### src/rtl/fp_addsub_normalize_pipe_if.sv
`default_nettype none
// ============================================================================
// Module   : fp_addsub_normalize_pipe_if
// Purpose  : Handshake and data bundle for the FP add/sub normalisation stage.
//            It carries the execute-stage beat in and the rounding-stage beat out.
//            master = upstream/downstream environment, slave = the stage itself.
// Revision : 1.0 - initial release
// ============================================================================
interface fp_addsub_normalize_pipe_if #(
  parameter int EW = 8,
  parameter int FW = 23
);
  // Upstream side
  logic          InValid;
  logic          InReady;
  logic [FW+2:0] Sum;
  logic          PSgn;
  logic          Opr;
  logic [EW-1:0] Emax;
  logic          G;
  logic          PS;
  // Downstream side
  logic          OutValid;
  logic          OutReady;
  logic [FW-1:0] NormF;
  logic [EW-1:0] NormE;
  logic          Sgn;
  logic          Grd;
  logic          Stk;
  logic          ZeroRes;
  logic          Ovf;
  logic          Unf;

  modport master (
    output InValid, Sum, PSgn, Opr, Emax, G, PS, OutReady,
    input  InReady, OutValid, NormF, NormE, Sgn, Grd, Stk, ZeroRes, Ovf, Unf
  );

  modport slave (
    input  InValid, Sum, PSgn, Opr, Emax, G, PS, OutReady,
    output InReady, OutValid, NormF, NormE, Sgn, Grd, Stk, ZeroRes, Ovf, Unf
  );
endinterface
`default_nettype wire

### src/rtl/fp_addsub_normalize_pipe.sv
`default_nettype none
// ============================================================================
// Module   : fp_addsub_normalize_pipe
// Purpose  : Two-stage normalisation after the FP add/sub mantissa adder.
//            S1 registers the beat and leading-one detects the sum.
//            S2 shifts, adjusts the exponent and raises zero/ovf/unf flags.
// Revision : 1.0 - initial release
// ============================================================================
module fp_addsub_normalize_pipe #(
  parameter int EW = 8,
  parameter int FW = 23
) (
  input  logic clk,
  input  logic rst,
  fp_addsub_normalize_pipe_if.slave io
);

  // Shift amount reaches FW+2 when only the guard bit is left.
  localparam int DW = $clog2(FW + 3);
  localparam int CW = (EW > DW) ? EW : DW;
  localparam int WW = FW + 2;

  // ---------------- handshake ----------------
  logic s1v_q;
  logic s2v_q;
  logic s1_rdy;
  logic s2_rdy;
  logic acc;

  assign s2_rdy      = ~s2v_q | io.OutReady;
  assign s1_rdy      = ~s1v_q | s2_rdy;
  assign acc         = io.InValid & s1_rdy;
  assign io.InReady  = s1_rdy;
  assign io.OutValid = s2v_q;

  // ---------------- S1 combinational ----------------
  logic [FW+2:0] v_d;
  logic [DW-1:0] dsh_d;

  // Subtraction never produces a carry, so the carry column is masked off.
  assign v_d = io.Opr ? {1'b0, io.Sum[FW+1:0]} : io.Sum;

  // Leading-one detect on V[FW+1:0]; an all-zero field yields FW+2 so the
  // guard bit alone would be shifted into the hidden position.
  always_comb begin
    dsh_d = DW'(FW + 2);
    for (int i = 0; i <= FW + 1; i++) begin
      if (v_d[i]) dsh_d = DW'(FW + 1 - i);
    end
  end

  // ---------------- S1 registers ----------------
  logic [FW+2:0] v_q;
  logic [DW-1:0] dsh_q;
  logic          psgn_q;
  logic          opr_q;
  logic [EW-1:0] emax_q;
  logic          g_q;
  logic          ps_q;

  // Capture an accepted beat; valid follows whenever S1 may advance.
  always_ff @(posedge clk or posedge rst) begin
    if (rst) begin
      s1v_q  <= 1'b0;
      v_q    <= '0;
      dsh_q  <= '0;
      psgn_q <= 1'b0;
      opr_q  <= 1'b0;
      emax_q <= '0;
      g_q    <= 1'b0;
      ps_q   <= 1'b0;
    end else begin
      if (s1_rdy) s1v_q <= io.InValid;
      if (acc) begin
        v_q    <= v_d;
        dsh_q  <= dsh_d;
        psgn_q <= io.PSgn;
        opr_q  <= io.Opr;
        emax_q <= io.Emax;
        g_q    <= io.G;
        ps_q   <= io.PS;
      end
    end
  end

  // ---------------- S2 combinational ----------------
  logic [EW-1:0] einc;
  logic [WW-1:0] wsh;
  logic [CW-1:0] d_ext;
  logic [CW-1:0] e_ext;
  logic [FW-1:0] normf_d;
  logic [EW-1:0] norme_d;
  logic          sgn_d;
  logic          grd_d;
  logic          stk_d;
  logic          zero_d;
  logic          ovf_d;
  logic          unf_d;

  assign einc  = emax_q + EW'(1);
  assign d_ext = CW'(dsh_q);
  assign e_ext = CW'(emax_q);
  // Hidden bit lands in the dropped MSB, so only the lower FW+2 bits are kept.
  assign wsh   = WW'({v_q[FW+1:0], g_q} << dsh_q);

  // Classify the beat (carry / zero / underflow / normal) and build outputs.
  always_comb begin
    normf_d = '0;
    norme_d = '0;
    sgn_d   = psgn_q;
    grd_d   = 1'b0;
    stk_d   = 1'b0;
    zero_d  = 1'b0;
    ovf_d   = 1'b0;
    unf_d   = 1'b0;
    if (v_q[FW+2] && !opr_q) begin
      norme_d = einc;
      if (&einc) begin
        ovf_d = 1'b1;
      end else begin
        normf_d = v_q[FW+1:2];
        grd_d   = v_q[1];
        stk_d   = v_q[0] | g_q | ps_q;
      end
    end else if ((v_q == '0) && !g_q) begin
      zero_d = 1'b1;
      sgn_d  = opr_q ? 1'b0 : psgn_q;
    end else if (d_ext >= e_ext) begin
      unf_d = 1'b1;
    end else begin
      normf_d = wsh[FW+1:2];
      grd_d   = wsh[1];
      stk_d   = wsh[0] | ps_q;
      norme_d = EW'(e_ext - d_ext);
    end
  end

  // ---------------- S2 registers ----------------
  logic [FW-1:0] normf_q;
  logic [EW-1:0] norme_q;
  logic          sgn_q;
  logic          grd_q;
  logic          stk_q;
  logic          zero_q;
  logic          ovf_q;
  logic          unf_q;

  // Load S2 only when it advances so outputs hold steady under backpressure.
  always_ff @(posedge clk or posedge rst) begin
    if (rst) begin
      s2v_q   <= 1'b0;
      normf_q <= '0;
      norme_q <= '0;
      sgn_q   <= 1'b0;
      grd_q   <= 1'b0;
      stk_q   <= 1'b0;
      zero_q  <= 1'b0;
      ovf_q   <= 1'b0;
      unf_q   <= 1'b0;
    end else if (s2_rdy) begin
      s2v_q <= s1v_q;
      if (s1v_q) begin
        normf_q <= normf_d;
        norme_q <= norme_d;
        sgn_q   <= sgn_d;
        grd_q   <= grd_d;
        stk_q   <= stk_d;
        zero_q  <= zero_d;
        ovf_q   <= ovf_d;
        unf_q   <= unf_d;
      end
    end
  end

  assign io.NormF   = normf_q;
  assign io.NormE   = norme_q;
  assign io.Sgn     = sgn_q;
  assign io.Grd     = grd_q;
  assign io.Stk     = stk_q;
  assign io.ZeroRes = zero_q;
  assign io.Ovf     = ovf_q;
  assign io.Unf     = unf_q;

endmodule
`default_nettype wire

### src/flat_wrapper.sv
// flat-port wrapper written by rule: the top's interface ports become plain ports
module fp_addsub_normalize_pipe_flat 
#(
  parameter int EW = 8,
  parameter int FW = 23
)
  (clk, rst, io_InValid, io_Sum, io_PSgn, io_Opr, io_Emax, io_G, io_PS, io_OutReady, io_InReady, io_OutValid, io_NormF, io_NormE, io_Sgn, io_Grd, io_Stk, io_ZeroRes, io_Ovf, io_Unf);
  fp_addsub_normalize_pipe_if #(.EW(EW), .FW(FW)) io_i ();
  input  logic clk;
  input  logic rst;
  input wire logic [$bits(io_i.InValid)-1:0] io_InValid;
  input wire logic [$bits(io_i.Sum)-1:0] io_Sum;
  input wire logic [$bits(io_i.PSgn)-1:0] io_PSgn;
  input wire logic [$bits(io_i.Opr)-1:0] io_Opr;
  input wire logic [$bits(io_i.Emax)-1:0] io_Emax;
  input wire logic [$bits(io_i.G)-1:0] io_G;
  input wire logic [$bits(io_i.PS)-1:0] io_PS;
  input wire logic [$bits(io_i.OutReady)-1:0] io_OutReady;
  output wire logic [$bits(io_i.InReady)-1:0] io_InReady;
  output wire logic [$bits(io_i.OutValid)-1:0] io_OutValid;
  output wire logic [$bits(io_i.NormF)-1:0] io_NormF;
  output wire logic [$bits(io_i.NormE)-1:0] io_NormE;
  output wire logic [$bits(io_i.Sgn)-1:0] io_Sgn;
  output wire logic [$bits(io_i.Grd)-1:0] io_Grd;
  output wire logic [$bits(io_i.Stk)-1:0] io_Stk;
  output wire logic [$bits(io_i.ZeroRes)-1:0] io_ZeroRes;
  output wire logic [$bits(io_i.Ovf)-1:0] io_Ovf;
  output wire logic [$bits(io_i.Unf)-1:0] io_Unf;
  assign io_i.InValid = io_InValid;
  assign io_i.Sum = io_Sum;
  assign io_i.PSgn = io_PSgn;
  assign io_i.Opr = io_Opr;
  assign io_i.Emax = io_Emax;
  assign io_i.G = io_G;
  assign io_i.PS = io_PS;
  assign io_i.OutReady = io_OutReady;
  assign io_InReady = io_i.InReady;
  assign io_OutValid = io_i.OutValid;
  assign io_NormF = io_i.NormF;
  assign io_NormE = io_i.NormE;
  assign io_Sgn = io_i.Sgn;
  assign io_Grd = io_i.Grd;
  assign io_Stk = io_i.Stk;
  assign io_ZeroRes = io_i.ZeroRes;
  assign io_Ovf = io_i.Ovf;
  assign io_Unf = io_i.Unf;
  fp_addsub_normalize_pipe #(.EW(EW), .FW(FW)) u_core (.clk(clk), .rst(rst), .io(io_i));
endmodule
### config.mk
export PLATFORM = asap7
export DESIGN_NAME = fp_addsub_normalize_pipe_flat
export DESIGN_NICKNAME = d
export VERILOG_FILES = /design/src/rtl/fp_addsub_normalize_pipe_if.sv /design/src/rtl/fp_addsub_normalize_pipe.sv /design/src/flat_wrapper.sv
export SDC_FILE = /design/constraint.sdc
export NUM_CORES = 1
export LEC_CHECK = 0
export BUFFER_PORTS_ARGS = -buffer_cell BUFx2_ASAP7_75t_R
export CORE_AREA = 2 2 16 16.2
export CORNER = BC
export CTS_CLUSTER_DIAMETER = 15
export CTS_CLUSTER_SIZE = 20
export DETAILED_ROUTE_END_ITERATION = 6
export DIE_AREA = 0 0 18 18.2
export PLACE_DENSITY = 0.64
export SLEW_MARGIN = 5
export SYNTH_ARGS = -nofsm -noshare
export SYNTH_HDL_FRONTEND = slang
export SYNTH_SLANG_ARGS = --single-unit
### constraint.sdc
# times in ps, capacitances in fF
create_clock -name clk -period 909 [get_ports clk]
set_clock_uncertainty 5 [all_clocks]
set_input_delay 227.25 -clock clk [delete_from_list [all_inputs] [get_ports clk]]
set_output_delay 227.25 -clock clk [all_outputs]
set_load 5 [all_outputs]
### asap7_excerpts/config.mk
# From asap7/config.mk (excerpt)
# The design's config.mk overrides what is set with ?=.
export DONT_USE_CELLS          = *x1p*_ASAP7* *xp*_ASAP7*
export DONT_USE_CELLS          += SDF* ICG*
export IO_PLACER_H             ?= M4
export IO_PLACER_V             ?= M5
export MIN_ROUTING_LAYER       ?= M2
export MIN_CLK_ROUTING_LAYER   ?= M4
export MAX_ROUTING_LAYER       ?= M7
### asap7_excerpts/tech.lef
# From asap7/lef/asap7_tech_1x_201209.lef (excerpt)
LAYER M2
  TYPE ROUTING ;
  DIRECTION HORIZONTAL ;
  WIDTH 0.018 ;
  PITCH 0.045 0.036 ;
END M2
LAYER M3
  TYPE ROUTING ;
  DIRECTION VERTICAL ;
  PITCH 0.036 ;
  WIDTH 0.018 ;
END M3
LAYER M4
  TYPE ROUTING ;
  DIRECTION HORIZONTAL ;
  PITCH 0.048 ;
  WIDTH 0.024 ;
END M4
LAYER M5
  TYPE ROUTING ;
  DIRECTION VERTICAL ;
  PITCH 0.048 ;
  WIDTH 0.024 ;
END M5
LAYER M6
  TYPE ROUTING ;
  DIRECTION HORIZONTAL ;
  PITCH 0.064 ;
  WIDTH 0.032 ;
END M6
LAYER M7
  TYPE ROUTING ;
  DIRECTION VERTICAL ;
  PITCH 0.064 ;
  WIDTH 0.032 ;
  TYPE ROUTING ;
  DIRECTION VERTICAL ;
END M7
# From asap7/lef/asap7sc7p5t_28_R_1x_220121a.lef (excerpt)
SITE asap7sc7p5t
  CLASS CORE ;
  SIZE 0.054 BY 0.270 ;
END asap7sc7p5t
### asap7_excerpts/setRC.tcl
# From asap7/setRC.tcl (excerpt)
# kohm/um and fF/um, for estimates until the routed wires are extracted.
set_layer_rc -layer M2 -resistance 4.62311E-02 -capacitance 1.84542E-01
set_layer_rc -layer M3 -resistance 3.63251E-02 -capacitance 1.53955E-01
set_layer_rc -layer M4 -resistance 2.03083E-02 -capacitance 1.89434E-01
set_layer_rc -layer M5 -resistance 1.93005E-02 -capacitance 1.71593E-01
set_layer_rc -layer M6 -resistance 1.18619E-02 -capacitance 1.76146E-01
set_layer_rc -layer M7 -resistance 1.25311E-02 -capacitance 1.47030E-01
set_wire_rc -signal -resistance 3.23151E-02 -capacitance 1.73323E-01
set_wire_rc -clock -resistance 5.13971E-02 -capacitance 1.44549E-01
### asap7_excerpts/cells.lib
/* An excerpt, not the whole library; the values are those that the flow read. It holds, for a
   selection of cell families, the type with the most instances after synthesis of the first run. It
   also covers part of the worst setup path after synthesis of the first run. Delay tables are given
   for some arcs of that path, cut to the rows and columns near its slews and loads. Units and
   nominal conditions, the same in each file, are given once. Everything else is left out. */
/* asap7/lib/NLDM/asap7sc7p5t_AO_RVT_FF_nldm_211120.lib.gz */
library (asap7sc7p5t_AO_RVT_FF_nldm_211120) {
  delay_model : table_lookup;
  capacitive_load_unit (1,ff);
  leakage_power_unit : "1pW";
  time_unit : "1ps";
  voltage_unit : "1V";
  nom_temperature : 0;
  nom_voltage : 0.77;
  operating_conditions (PVT_0P77V_0C) {
    process : 1;
    temperature : 0;
    voltage : 0.77;
  }
  cell (AO21x1_ASAP7_75t_R) {
    area : 0.08748;
    leakage_power () {
      value : 82.0151;
    }
    pin (Y) {
      direction : output;
      function : "(A1 * A2) + (B)";
      max_capacitance : 46.08;
    }
    pin (A1) {
      direction : input;
      capacitance : 0.620008;
    }
    pin (A2) {
      direction : input;
      capacitance : 0.634173;
    }
    pin (B) {
      direction : input;
      capacitance : 0.634463;
    }
  }
}
/* asap7/lib/NLDM/asap7sc7p5t_INVBUF_RVT_FF_nldm_220122.lib.gz */
library (asap7sc7p5t_INVBUF_RVT_FF_nldm_211120) {
  lu_table_template (delay_template_7x7_x1) {
    variable_1 : input_net_transition;
    variable_2 : total_output_net_capacitance;
  }
  cell (BUFx2_ASAP7_75t_R) {
    area : 0.0729;
    pin (Y) {
      direction : output;
      function : "A";
      max_capacitance : 92.16;
      timing () {
        related_pin : "A";
        timing_sense : positive_unate;
        timing_type : combinational;
        cell_fall (delay_template_7x7_x1) {
          index_1 ("5, 10, 20");
          index_2 ("5.76, 11.52, 23.04");
          values ( \
            "19.421, 26.363, 39.8217", \
            "21.0313, 27.9712, 41.4448", \
            "24.1683, 31.066, 44.5322" \
          );
        }
      }
    }
    pin (A) {
      direction : input;
      capacitance : 0.577042;
    }
  }
  cell (INVx1_ASAP7_75t_R) {
    area : 0.04374;
    leakage_power () {
      value : 32.6162;
    }
    pin (Y) {
      direction : output;
      function : "!A";
      max_capacitance : 46.08;
    }
    pin (A) {
      direction : input;
      capacitance : 0.683716;
    }
  }
}
/* asap7/lib/NLDM/asap7sc7p5t_OA_RVT_FF_nldm_211120.lib.gz */
library (asap7sc7p5t_OA_RVT_FF_nldm_211120) {
  cell (OA21x2_ASAP7_75t_R) {
    area : 0.10206;
    leakage_power () {
      value : 118.393;
    }
    pin (Y) {
      direction : output;
      function : "(A1 * B) + (A2 * B)";
      max_capacitance : 92.16;
    }
    pin (A1) {
      direction : input;
      capacitance : 0.618357;
    }
    pin (A2) {
      direction : input;
      capacitance : 0.64849;
    }
    pin (B) {
      direction : input;
      capacitance : 0.636321;
    }
  }
}
/* asap7/lib/NLDM/asap7sc7p5t_SIMPLE_RVT_FF_nldm_211120.lib.gz */
library (asap7sc7p5t_SIMPLE_RVT_FF_nldm_250407) {
  lu_table_template (delay_template_7x7) {
    variable_1 : input_net_transition;
    variable_2 : total_output_net_capacitance;
  }
  cell (OR3x1_ASAP7_75t_R) {
    area : 0.08748;
    cell_leakage_power : 72.8067;
    leakage_power () {
      value : 72.8067;
    }
    pin (Y) {
      direction : output;
      function : "(A) + (B) + (C)";
      max_capacitance : 46.08;
      timing () {
        related_pin : "C";
        timing_sense : positive_unate;
        timing_type : combinational;
        cell_fall (delay_template_7x7) {
          index_1 ("5, 10");
          index_2 ("1.44, 2.88, 5.76");
          values ( \
            "22.3152, 26.5745, 33.9556", \
            "23.1986, 27.4568, 34.8433" \
          );
        }
      }
    }
    pin (A) {
      direction : input;
      capacitance : 0.653695;
    }
    pin (B) {
      direction : input;
      capacitance : 0.613187;
    }
    pin (C) {
      direction : input;
      capacitance : 0.646268;
    }
  }
}
/* asap7/lib/NLDM/asap7sc7p5t_SEQ_RVT_FF_nldm_220123.lib */
library (asap7sc7p5t_SEQ_RVT_FF_nldm_220123) {
  cell (DFFASRHQNx1_ASAP7_75t_R) {
    area : 0.37908;
    leakage_power () {
      value : 190.671;
    }
    pin (QN) {
      direction : output;
      function : "IQN";
      max_capacitance : 46.08;
    }
    pin (CLK) {
      direction : input;
      capacitance : 0.503152;
    }
    pin (D) {
      direction : input;
      capacitance : 0.623429;
    }
    pin (RESETN) {
      direction : input;
      capacitance : 0.802909;
    }
    pin (SETN) {
      direction : input;
      capacitance : 1.16446;
    }
    ff (IQN,IQNN) {
      clear : "!SETN";
      clocked_on : "CLK";
      next_state : "!D";
      preset : "!RESETN";
    }
  }
}
Word-level counts from Yosys, hierarchy flattened
Index checks and enable logic that the tools add are counted.
{ "totals": {"ff_bits": 82, "in_bits": 42, "out_inout_bits": 39, "word_cells": 87} }
{ "op_classes": {"add_sub_neg": 2, "n_lt_le_gt_ge": 1, "shift": 1, "mux": 51, "n_bitwise": 8, "reduce_logical": 7} }
{ "op_table": {"columns": ["cell", "n"], "rows": [
  ["23-bit two-way mux", 4],
  ["5-bit two-way mux", 16],
  ["4-bit two-way mux", 8],
  ["26-bit logical NOT", 1],
  ["26-bit two-way mux", 1],
  ["26-bit by 5-bit << shifter with 25-bit output", 1],
  ["8-bit two-way mux", 3],
  ["1-bit two-way mux", 19],
  ["8-bit by 1-bit adder with 8-bit output (second input constant)", 1],
  ["5-bit by 8-bit greater-or-equal comparator with 1-bit output", 1],
  ["8-bit AND reduction", 1],
  ["8-bit by 5-bit subtractor with 8-bit output", 1],
  ["1-bit OR", 5],
  ["1-bit logical AND", 2],
  ["1-bit logical NOT", 2],
  ["1-bit inverter", 2],
  ["2-bit AND reduction", 1],
  ["1-bit AND", 1]
]} }

Logic depth before layout (Yosys ltp)
Gate-level depths: netlist of the first run.
{ "logic_depth": {"word_depth": 26, "depth_mapped": 15, "depth_no_buf": 12} }

Worst setup path after synthesis of the first run
Ideal clock, no wire load.
{ "synth_path": {"kind": "input -> output", "start": "input io_OutReady", "end": "output io_InReady", "t_arrival_ps": 307.4, "required_ps": 676.8, "setup_slack_ps": 369.3, "path_stages": 3, "path_buffers": 2, "path_cell_list": "OR3x1 > BUFx2 > BUFx2"} }
{ "synth_via": {"elab_chain_cells": 2} }
{ "synth_rtl": {"columns": ["item", "line", "source"], "rows": [
  ["start: declaration", "flat_wrapper.sv:18", "input wire logic [$bits(io_i.OutReady)-1:0] io_OutReady;"],
  ["1-bit OR", "fp_addsub_normalize_pipe.sv:30", "assign s2_rdy = ~s2v_q | io.OutReady;"],
  ["1-bit OR", "fp_addsub_normalize_pipe.sv:31", "assign s1_rdy = ~s1v_q | s2_rdy;"],
  ["end: declaration", "flat_wrapper.sv:19", "output wire logic [$bits(io_i.InReady)-1:0] io_InReady;"]
]} }
Every way passes these cells.

Worst setup path after layout of the first run
Ends and elaborated chain as after synthesis.

Cells and area after synthesis of the first run, for the excerpt's cell types
{ "synth_cells_by_type": {"columns": ["lib_cell", "n", "area_um2"], "rows": [
  ["INVx1", 90, 3.937],
  ["DFFASRHQNx1", 82, 31.085],
  ["OA21x2", 82, 8.369],
  ["AO21x1", 72, 6.299],
  ["OR3x1", 47, 4.112],
  ["BUFx2", 33, 2.406],
  ["other types (31)", 274, 30.501],
  ["total", 680, 86.707]
]} }

Slew, load and delay along the worst setup path after synthesis of the first run
Ideal clock, no wire load.
{ "synth_path_start": {"kind": "input -> output", "port_arrival_ps": 227.2} }
{ "synth_path_arcs": {"columns": ["lib_cell", "pins", "edge_in_out", "input_transition_ps", "load_fF", "arc_delay_ps"], "rows": [
  ["OR3x1", "C->Y", "fall->fall", 0.0, 2.81, 25.5],
  ["BUFx2", "A->Y", "fall->fall", 19.0, 6.28, 24.5],
  ["BUFx2", "A->Y", "fall->fall", 18.7, 11.15, 30.2]
]} }
{ "synth_path_end": {"t_arrival_ps": 307.4, "required_ps": 676.8, "setup_slack_ps": 369.3} }

==> results.md, run 1 <==
* RSZ-0062 raised after global routing: no
* Antenna Cells at 0
* Synth Instances at 680
* Clock transition at path regs at 20 ps
* Root Buffer: BUFx4
* Max FO, Critical Path at 31
* CP Capture Type: output port
* Final net count at 851
* # Max-Cap Violations at 0
* Top-count cell post-synth: INVx1
* Post-DRT Antenna Nets at 0
* Fin. Hold Viols at 0
* Seq/Total Area, Yosys at 35.9%
* Drc violations at 0
* DIE AREA at 328 sq um
* Critical path arrival at 363 ps
* Max transition margin at 42.4%
* Async SR Flop Fraction at 100%
* Fin crit period at 595 ps
* GR Overflow Total at 0
* CP Launch Type: primary input
* Setup TNS at 0 ps
* Critical Path RT at 677 ps
* Commonest cells post-synth: INVx1, DFFASRHQNx1, OA21x2
* Die Ht at 18.2 um
* Initial core utilization at 44.3%
* FF+latch count, synth at 82
* LEAKAGE at 47.9 nW
* Area Growth Syn to Fin at 11.5%
* Clk buf depth at 2
* Post-CTS Setup Bufs at 0
* Routed WL at 2100 um
* Post-route worst setup slack at 314 ps
* Share of the synthesized area in the top cell type at 35.9%
* CTS HTree Levels at 3
* Hold-fix buffers, CTS at 0
* DR WL/cell at 2.30 um
* Synth Flop Type: DFFASRHQNx1
* DRT Pass-1 Iters at 4
* Worst vdd rail ir drop at 1.12 mV
* Ys Warns at 1
* Synth area leader: DFFASRHQNx1
* CTS tree: built
* Fmax at 1680 MHz
* Post-Place Worst Slack at 312 ps
* # clock sinks at 82
* Vias in the first global route at 5996
* Worst hold path type: reg2reg
* DPL Wire Length at 1640 um
* Die Wd at 18 um
* # setup viols final at 0
* IO Pins at 81
* Post-Layout Cell Count at 915
* Initial DRC Count at 268
* CTS resizes at 0
* Mean post-synth cell area at 0.128 sq um
* Synthesized area at 86.7 sq um
* GPL Wtd Cong at 0.593
* Via-per-instance ratio at 7.49
* Cell Count Post-Placement at 899
* Overall routing resource usage at 7.65%
* Netlist cell types at 37
* Pins Over Slew Limit at 0
* Global-route wire length before repair at 3230 um
* PD cells at 5320 nW/um^2
* Status: finished, final reports clean
* Slew @ Worst Pin at 184 ps
* Num CTS Buffers at 9
* Port Buffers at 80
* Core footprint at 196 sq um
* DR vias at 6850
* Main area contributors after synthesis: DFFASRHQNx1, OA21x2, OA211x2, AO21x1, OR3x1
* Share of layout cells above drive strength 1 at 34.5%
* Largest net degree at the start of global routing at 74
* Final Cycle Share at 65.5%
* Rows at 52
* Worst skew pair latency at 50 ps
* CP Class: in2out
## metrics by stage
stage          hold WS [ps]  utilization, %  total power [mW]  instance area (sq um)
2_1_floorplan          31.9               -             0.387                   90.3
3_3_place_gp           33.6            48.6             0.428                   95.0
3_5_place_dp           33.9            48.6             0.430                   95.0
4_1_cts                33.9            49.4             0.515                   96.7
5_1_grt                35.1            49.4             0.531                   96.7
6_report               34.0            49.4             0.514                   96.7
## per-layer routing
metal	wire length [um]	track usage (%)
M2	866	19.1
M3	950	14.0
M4	214	2.35
M5	72	2.00
M6	0	0
M7	0	0
## cell type report
cell class	count	area, sq um
tie cells	82	3.59
clock inverters	5	0.437
repair buffers	84	6.18
fillers	1149	98.9
inverters	90	3.95
flip-flops and latches	82	31.1
well taps	104	3.03
multi-input cells	457	47.2
clock buffers	11	1.22
## critical path: stages
cell,delay (ps)
BUFx2,14
OR3x1,77
BUFx2,43
## registers in the layout (all words and copies together) (netlist names), 5 cells and up
name and count:
u_core.v_q 26, u_core.dsh_q 5, u_core.e_ext 8, u_core.io.NormE 8
u_core.io.NormF 23
## cell usage in the layout (no fill, tap or decap), types with 4 or more instances in the layout
cell type and n:
AND2x2 17, AND3x1 20, AND4x1 9, AO21x1 72
AO22x1 4, AOI211x1 4, AOI21x1 9, AOI22x1 6
BUFx2 81, BUFx3 4, BUFx4 9, DFFASRHQNx1 82
INVx1 89, NAND2x1 42, NOR2x1 13, OA211x2 56
OA21x2 82, OA22x2 5, OAI21x1 29, OR2x2 6
OR3x1 47, OR4x1 5, TIEHIx1 82, XNOR2x2 6
## cell families after synthesis
logic type | count (synthesis) | share of synthesized area, %
adder cells (fa/ha/maj) | 4 | 0.858
buffers and inverters | 140 | 9.70
other | 1 | 0.0504
AND/OR/NAND/NOR | 166 | 17.3
flip-flops | 82 | 35.9
XOR/XNOR | 11 | 2.07
AO/OA/AOI/OAI | 276 | 34.2
## report_power, final
part	switching [mW]	internal, mW	total, mW
clock	0.0507	0.0360	0.0866
combinational	0.127	0.117	0.244
sequential	0.0278	0.156	0.184
total	0.205	0.309	0.514
## path summary, 6_finish.rpt
| path | start | to | slack [ps] | depth (start not counted) |
|---|---|---|---|---|
| min in group asynchronous | rst | u_core.io.NormE[3] | 186 | 2 |
| hold reg to reg | u_core.io.Ovf | u_core.io.Ovf | 34 | 1 |
| setup reg to reg | u_core.dsh_q[0] | u_core.io.NormF[2] | 460 | 12 |
| hold / removal | u_core.io.Ovf | u_core.io.Ovf | 34 | 1 |
| max in group asynchronous | rst | u_core.v_q[2] | 597 | 3 |
| setup / recovery | io_OutReady | io_InReady | 314 | 3 |
No activity file was read; power rests on OpenSTA's default activity.
==> run 2, diff against run 1 <==
- ABC_AREA: not set -> 1
- PLACE_DENSITY: 0.64 -> 0.67
- clock period: 909 -> 510 ps (I/O delays scaled with it)
==> run 2 against run 1 <==
Against the previous run:
- area after synthesis rose by 0.25%
- count of clock-buffer cells in the layout fell by 1
- utilization rose by 1.3 points
- combinational power rose by 84%
- via count fell by 5.9%
- sequential power rose by 76%
- critical path type is now reg2reg
==> results.md, run 2 <==
* Core footprint at 196 sq um (unchanged)
* DR vias at 6446 (-5.9%)
* Final net count at 897 (+5.4%)
* Setup TNS at 0 ps (unchanged)
* RSZ-0062 raised after global routing: no
* M4 wire len at 196 um (-8.4%)
* Status: finished, final reports clean
* DRT Pass-1 Iters at 4 (unchanged)
* Most common cell after layout, fill and taps aside: AO21x1
* Min-delay src: u_core.io.ZeroRes
* Die Ht at 18.2 um (unchanged)
* CTS resizes at 0 (unchanged)
* Fillers at 1131 (-1.6%)
* Post-CTS Setup Bufs at 0 (unchanged)
* Post-DRT Antenna Nets at 0 (unchanged)
* Final instance area at 99.1 sq um (+2.6%)
* Highest metal used: M5
* Max FO, Critical Path at 28 (-9.7%)
* Num CTS Buffers at 9 (unchanged)
* Max reg flops at 26 (unchanged)
* IO Pins at 81 (unchanged)
* GR Overflow Total at 0 (unchanged)
* Crit-path leading delay family: simple AND/OR/NAND/NOR gates
* Critical Path RT at 540 ps (-136 ps)
* Critical path depth in cells at 14 (+11)
* Synth area leader: DFFASRHQNx1
* Pins Over Slew Limit at 0 (unchanged)
* Worst hold path type: reg2reg
* Hold Path Sink: u_core.io.ZeroRes
* # clock sinks at 82 (unchanged)
* Initial DRC Count at 150 (-44%)
* Root Buffer: BUFx4
* CTS tree: built
* Die Wd at 18 um (unchanged)
* Most flops, register: u_core.v_q
* Mean post-synth cell area at 0.123 sq um (-3.8%)
* Rows at 52 (unchanged)
* Fin. Hold Viols at 0 (unchanged)
* Ys Warns at 1 (unchanged)
* CP Class: reg2reg
* Seq/Total Area, Yosys at 35.8% (-0.090 points)
* DR WL/cell at 2.05 um (-11%)
* Async SR Flop Fraction at 100% (unchanged)
* Final Cycle Share at 80.5%
* Clk buf depth at 2 (unchanged)
* Reg2Reg Depth at 14 (+2)
* Critical path arrival at 441 ps (+78 ps)
* Clock transition at path regs at 22 ps (+2 ps)
* # setup viols final at 0 (unchanged)
* Share of the synthesized area in the top cell type at 35.8% (-0.090 points)
* DPL Wire Length at 1530 um (-6.9%)
* Commonest cells post-synth: AO21x1, INVx1, NOR2x1
* Multi-input logic area at 47.5 sq um (+0.68%)
* CP Launch Type: flop
* Overall routing resource usage at 7.27% (-0.39 points)
* Placed cell area at 96.9 sq um (+2.0%)
* M2 WL at 815 um (-5.9%)
* Critical path's most frequent cell: INVx1
* Synth Flop Type: DFFASRHQNx1
* Antenna Cells at 0 (unchanged)
* Most frequent cells in the layout: AO21x1, INVx1, NOR2x1
* FF+latch count, synth at 82 (unchanged)
* Worst skew pair latency at 51 ps (about the same)
* Hold-fix buffers, CTS at 0 (unchanged)
* Share of layout cells above drive strength 1 at 25.7% (-8.9 points)
* Max transition margin at 51.6% (+9.2 points)
* Vias in the first global route at 5713 (-4.7%)
* Crit-path max cell delay at 74 ps (-2 ps)
* Final design utilization at 50.7% (+1.3 points)
* Worst vdd rail ir drop at 2.09 mV (+87%)
* RR Endpoint: u_core.io.NormF[11]
* Synth Instances at 709 (+4.3%)
* CP max-delay cell: AND3x1
* CP Capture Type: flop
* Global-route wire length before repair at 3030 um (-6.2%)
* Main area contributors after synthesis: DFFASRHQNx1, AO21x1, NOR2x1, OA21x2, INVx1
* GPL Wtd Cong at 0.565 (-4.8%)
* Synthesized area at 86.9 sq um (+0.25%)
* Buffer and inverter count on the worst path at 5 (+3)
* Slew @ Worst Pin at 155 ps (-29.3 ps)
* # Max-Cap Violations at 0 (unchanged)
* Initial core utilization at 44.4% (+0.11 points)
* Netlist cell types at 37 (unchanged)
* Top-count cell post-synth: AO21x1
* Port Buffers at 80 (unchanged)
* Area Growth Syn to Fin at 14.1%
* Min-Delay Path Depth at 1 (unchanged)
* Wire length on M3 at 897 um (-5.6%)
* Drc violations at 0 (unchanged)
* CP cell instances: BUFx3, INVx1, BUFx3, FAx1, INVx1, FAx1, INVx1, OA21x2, NAND2x2, OA21x2, OR3x2, AND3x1, NAND2x1, AOI22x1
* LEAKAGE at 47.9 nW (about the same)
* CTS HTree Levels at 3 (unchanged)
* R2R Path Start: u_core.dsh_q[1]
* Via-per-instance ratio at 6.71 (-10%)
* PD cells at 9390 nW/um^2 (+77%)
* Largest net degree at the start of global routing at 63 (-15%)
* Fmax at 2440 MHz
* Fin crit period at 410 ps
* R2R Setup Slk at 100 ps (-360 ps)
* DIE AREA at 328 sq um (unchanged)
* Routed WL at 1970 um (-6.3%)
* Sequential cell area at 31.1 sq um (unchanged)
## run 2: changes by cell type in the layout (fill, tap and decap cells not counted), moves of 13 or more
cell     change
AND2x2      +14
AOI22x1     +20
OA211x2     -52
AO21x1      +37
INVx1       +16
OAI21x1     -13
NOR2x1      +81
OR3x1       -46
AOI21x1     +16
OA21x2      -32
## run 2: worst max-delay path by stage
stage / start / to
4_1_cts: u_core.dsh_q[1] / u_core.io.NormF[11]
6_report: u_core.dsh_q[1] / u_core.io.NormF[11]
5_1_grt: u_core.dsh_q[1] / u_core.io.NormF[11]
3_3_place_gp: u_core.dsh_q[1] / u_core.io.NormF[4]
3_5_place_dp: u_core.dsh_q[1] / u_core.io.NormF[11]
2_1_floorplan: u_core.dsh_q[0] / u_core.io.NormF[9]
## run 2: layer usage
metal / vias to the layer above / GRT usage, %
M2: 3495 / 17.8
M5: 0 / 2.01
M3: 369 / 13.3
M6: 0 / 0
M1: 2528 / -
M7: - / 0
M4: 54 / 2.47
## run 2: layout make-up
| class | instances | share of cell area, % |
|---|---|---|
| sequential | 82 | 31.4 |
| tap | 104 | 3.06 |
| timing repair buffer | 91 | 7.15 |
| multi-input combinational | 475 | 47.9 |
| clock inverter | 6 | 0.779 |
| inverter | 111 | 4.99 |
| clock buffer | 10 | 1.16 |
| tie | 82 | 3.62 |
## run 2: per-stage QoR
step | std cells | hold WS [ps] | worst slack [ps] | total power, mW
after floorplan | 790 | 33.1 | 170 | 0.698
after global placement | 944 | 34.4 | 118 | 0.777
after detailed placement | 944 | 34.6 | 114 | 0.779
after CTS | 960 | 34.8 | 108 | 0.935
after global routing | 961 | 35.5 | 91.7 | 0.965
final | 961 | 34.4 | 99.5 | 0.931
## run 2: kinds of logic (layout without fill, tap and decap cells)
logic type               count (synthesis)  count (layout)  synth area share [%]
buffers and inverters                  151             218                  9.63
adder cells (fa/ha/maj)                  4               4                 0.855
AND/OR/NAND/NOR                        218             218                  22.7
AO/OA/AOI/OAI                          244             244                  29.4
other                                    1              82                0.0503
flip-flops                              82              82                  35.8
XOR/XNOR                                 9               9                  1.66
## run 2: worst reg2reg max path, stage delays in order (launching register included)
cell and delay (ps):
DFFASRHQNx1 41, BUFx3 32, INVx1 16, BUFx3 31, FAx1 30, INVx1 13, FAx1 27, INVx1 10
OA21x2 22, NAND2x2 11, OA21x2 18, OR3x2 18, AND3x1 75, NAND2x1 28, AOI22x1 16
## run 2: power by group
part	switching (mW)	leakage, nW	internal, mW
logic	0.251	37.0	0.197
clock network	0.0952	1.35	0.0639
registers	0.0554	9.54	0.268
total	0.401	47.9	0.530
==> run 3, diff against run 2 <==
- clock period: 510 -> 360 ps (I/O delays scaled with it)
==> run 3 against run 2 <==
Against the previous run:
- via count increased by 0.42%
- sequential power up 41%
- maximum frequency increased by 34%
- die area stayed put
- utilization grew 0.22 points
- final area rose by 0.44%
- routed wire length down 0.51%
- final cell count is 0.73% higher
- combinational power rose by 42%
- sequential share of layout area down 0.14 points
- global-route usage is essentially flat
- count of clock-buffer cells in the layout unchanged
==> results.md, run 3 (synthesis results as in run 2) <==
* RSZ-0062 raised after global routing: no
* Most common cell after layout, fill and taps aside: AO21x1
* Initial core utilization at 44.4% (unchanged)
* Critical path's most frequent cell: INVx1
* DPL Wire Length at 1540 um (+1.1%)
* Status: finished, final reports clean
* Reg2Reg Depth at 14 (unchanged)
* Overall routing resource usage at 7.26% (-0.0081 points)
* Final Cycle Share at 84.9% (+4.4 points)
* CP cell instances: INVx1, NOR2x1, FAx1, INVx1, FAx1, INVx1, OA21x2, NAND2x2, OA21x2, OR3x2, AND3x1, BUFx3, NAND2x1, AOI22x1
* DRT Pass-1 Iters at 4 (unchanged)
* Critical Path RT at 390 ps (-150 ps)
* Fin crit period at 306 ps (-105 ps)
* LEAKAGE at 48.3 nW (+0.87%)
* # Max-Cap Violations at 0 (unchanged)
* Pwr Total at 1.32 mW (+42%)
* Num CTS Buffers at 9 (unchanged)
* Global-route wire length before repair at 3060 um (+0.86%)
* Drc violations at 0 (unchanged)
* GPL Wtd Cong at 0.562 (-0.43%)
* Max reg flops at 26 (unchanged)
* M4 Usage GRT at 1.77% (-0.70 points)
* CP Capture Type: flop
* Die Wd at 18 um (unchanged)
* Share of layout cells above drive strength 1 at 26.3% (+0.60 points)
* # clock sinks at 82 (unchanged)
* CP max-delay cell: DFFASRHQNx1
* Area Growth Syn to Fin at 14.6%
* Die Ht at 18.2 um (unchanged)
* DR vias at 6473 (+0.42%)
* Min-delay src: u_core.s1v_q
* Most flops, register: u_core.v_q
* Port Buffers at 80 (unchanged)
* Initial DRC Count at 172 (+15%)
* CTS resizes at 0 (unchanged)
* PD cells at 13300 nW/um^2 (+41%)
* Hold-fix buffers, CTS at 0 (unchanged)
* Global route hottest layer: M2
* CTS tree: built
* Max FO, Critical Path at 15 (-46%)
* Post-DRT Antenna Nets at 0 (unchanged)
* Worst skew pair latency at 50 ps (about the same)
* RR Endpoint: u_core.io.NormF[7]
* Antenna Cells at 0 (unchanged)
* Core footprint at 196 sq um (unchanged)
* Routing usage on M2 at 17.9% (+0.11 points)
* Worst vdd rail ir drop at 2.90 mV (+39%)
* CP Class: reg2reg
* CP Launch Type: flop
* Pins Over Slew Limit at 0 (unchanged)
* # setup viols final at 0 (unchanged)
* Max transition margin at 58.7% (+7.1 points)
* Rows at 52 (unchanged)
* Routing usage on M3 at 13.6% (+0.27 points)
* Clk buf depth at 2 (unchanged)
* Hold Path Sink: u_core.io.OutValid
* Largest net degree at the start of global routing at 72 (+14%)
* Clock transition at path regs at 21 ps (about the same)
* Setup TNS at 0 ps (unchanged)
* Critical path arrival at 336 ps (-105 ps)
* Root Buffer: BUFx4
* Routed WL at 1960 um (-0.51%)
* Final net count at 904 (+0.78%)
* CTS HTree Levels at 3 (unchanged)
* DIE AREA at 328 sq um (unchanged)
* Vias in the first global route at 5840 (+2.2%)
* Most frequent cells in the layout: AO21x1, INVx1, NOR2x1
* Min-Delay Path Depth at 1 (unchanged)
* Post-CTS Setup Bufs at 0 (unchanged)
* Fmax at 3270 MHz (+34%)
* Fin. Hold Viols at 0 (unchanged)
* GR Overflow Total at 0 (unchanged)
* R2R Setup Slk at 54 ps (-45 ps)
* Crit-path max cell delay at 45 ps (-29 ps)
* Worst hold path type: reg2reg
* Slew @ Worst Pin at 132 ps (-22.6 ps)
* Via-per-instance ratio at 6.69 (-0.31%)
* R2R Path Start: u_core.e_ext[0]
* IO Pins at 81 (unchanged)
* DR WL/cell at 2.02 um (-1.2%)
-- run 3: worst max-delay path, delay by kind of cell (launching register included) --
kind	cells	cell delay [ps]
compound gates	3	53
flops	1	45
buf+inv	4	62
simple gates	5	72
fa+ha+maj	2	43
-- run 3: metal layers --
layer / vias to the layer above / wire length [um]
M1: 2542 / -
M2: 3553 / 839
M3: 328 / 898
M4: 50 / 156
M5: 0 / 66
M6: 0 / 0
M7: - / 0
-- run 3: area by class of cell --
type	instances	area (sq um)
Sequential cell	82	31.1
Clock buffer	10	1.15
Timing Repair Buffer	98	7.52
Inverter	111	4.94
Fill cell	1145	96.0
Multi-Input combinational cell	475	47.5
Clock inverter	6	0.773
Tap cell	104	3.03
Tie cell	82	3.59
-- run 3: worst max-delay path by stage --
stage	slack (ps)	cells after the start	startpoint	endpoint
finish	54	14	u_core.e_ext[0]	u_core.io.NormF[7]
global route	47	14	u_core.e_ext[0]	u_core.io.NormF[9]
CTS	56	14	u_core.e_ext[0]	u_core.io.NormF[7]
detailed placement	61	14	u_core.e_ext[0]	u_core.io.NormF[8]
global placement	63	14	u_core.e_ext[0]	u_core.io.NormF[8]
floorplan	20	17	u_core.dsh_q[0]	u_core.io.NormF[9]
-- run 3: power breakdown --
group	switching [mW]	internal (mW)	total (mW)
combinational	0.356	0.281	0.638
clock	0.136	0.0910	0.227
sequential	0.0782	0.380	0.458
total	0.570	0.752	1.32
-- run 3: through the flow --
| step | setup WS (ps) | hold slack, ps | area, sq um | utilization, % | instances |
|---|---|---|---|---|---|
| after floorplan | 19.8 | 33.1 | 90.5 | - | 790 |
| after global placement | 63.2 | 34.6 | 97.7 | 49.9 | 952 |
| after detailed placement | 60.7 | 34.5 | 97.7 | 49.9 | 952 |
| after CTS | 56.4 | 34.1 | 99.6 | 50.9 | 968 |
| after global routing | 46.8 | 35.2 | 99.6 | 50.9 | 968 |
| final | 54.2 | 34.0 | 99.6 | 50.9 | 968 |
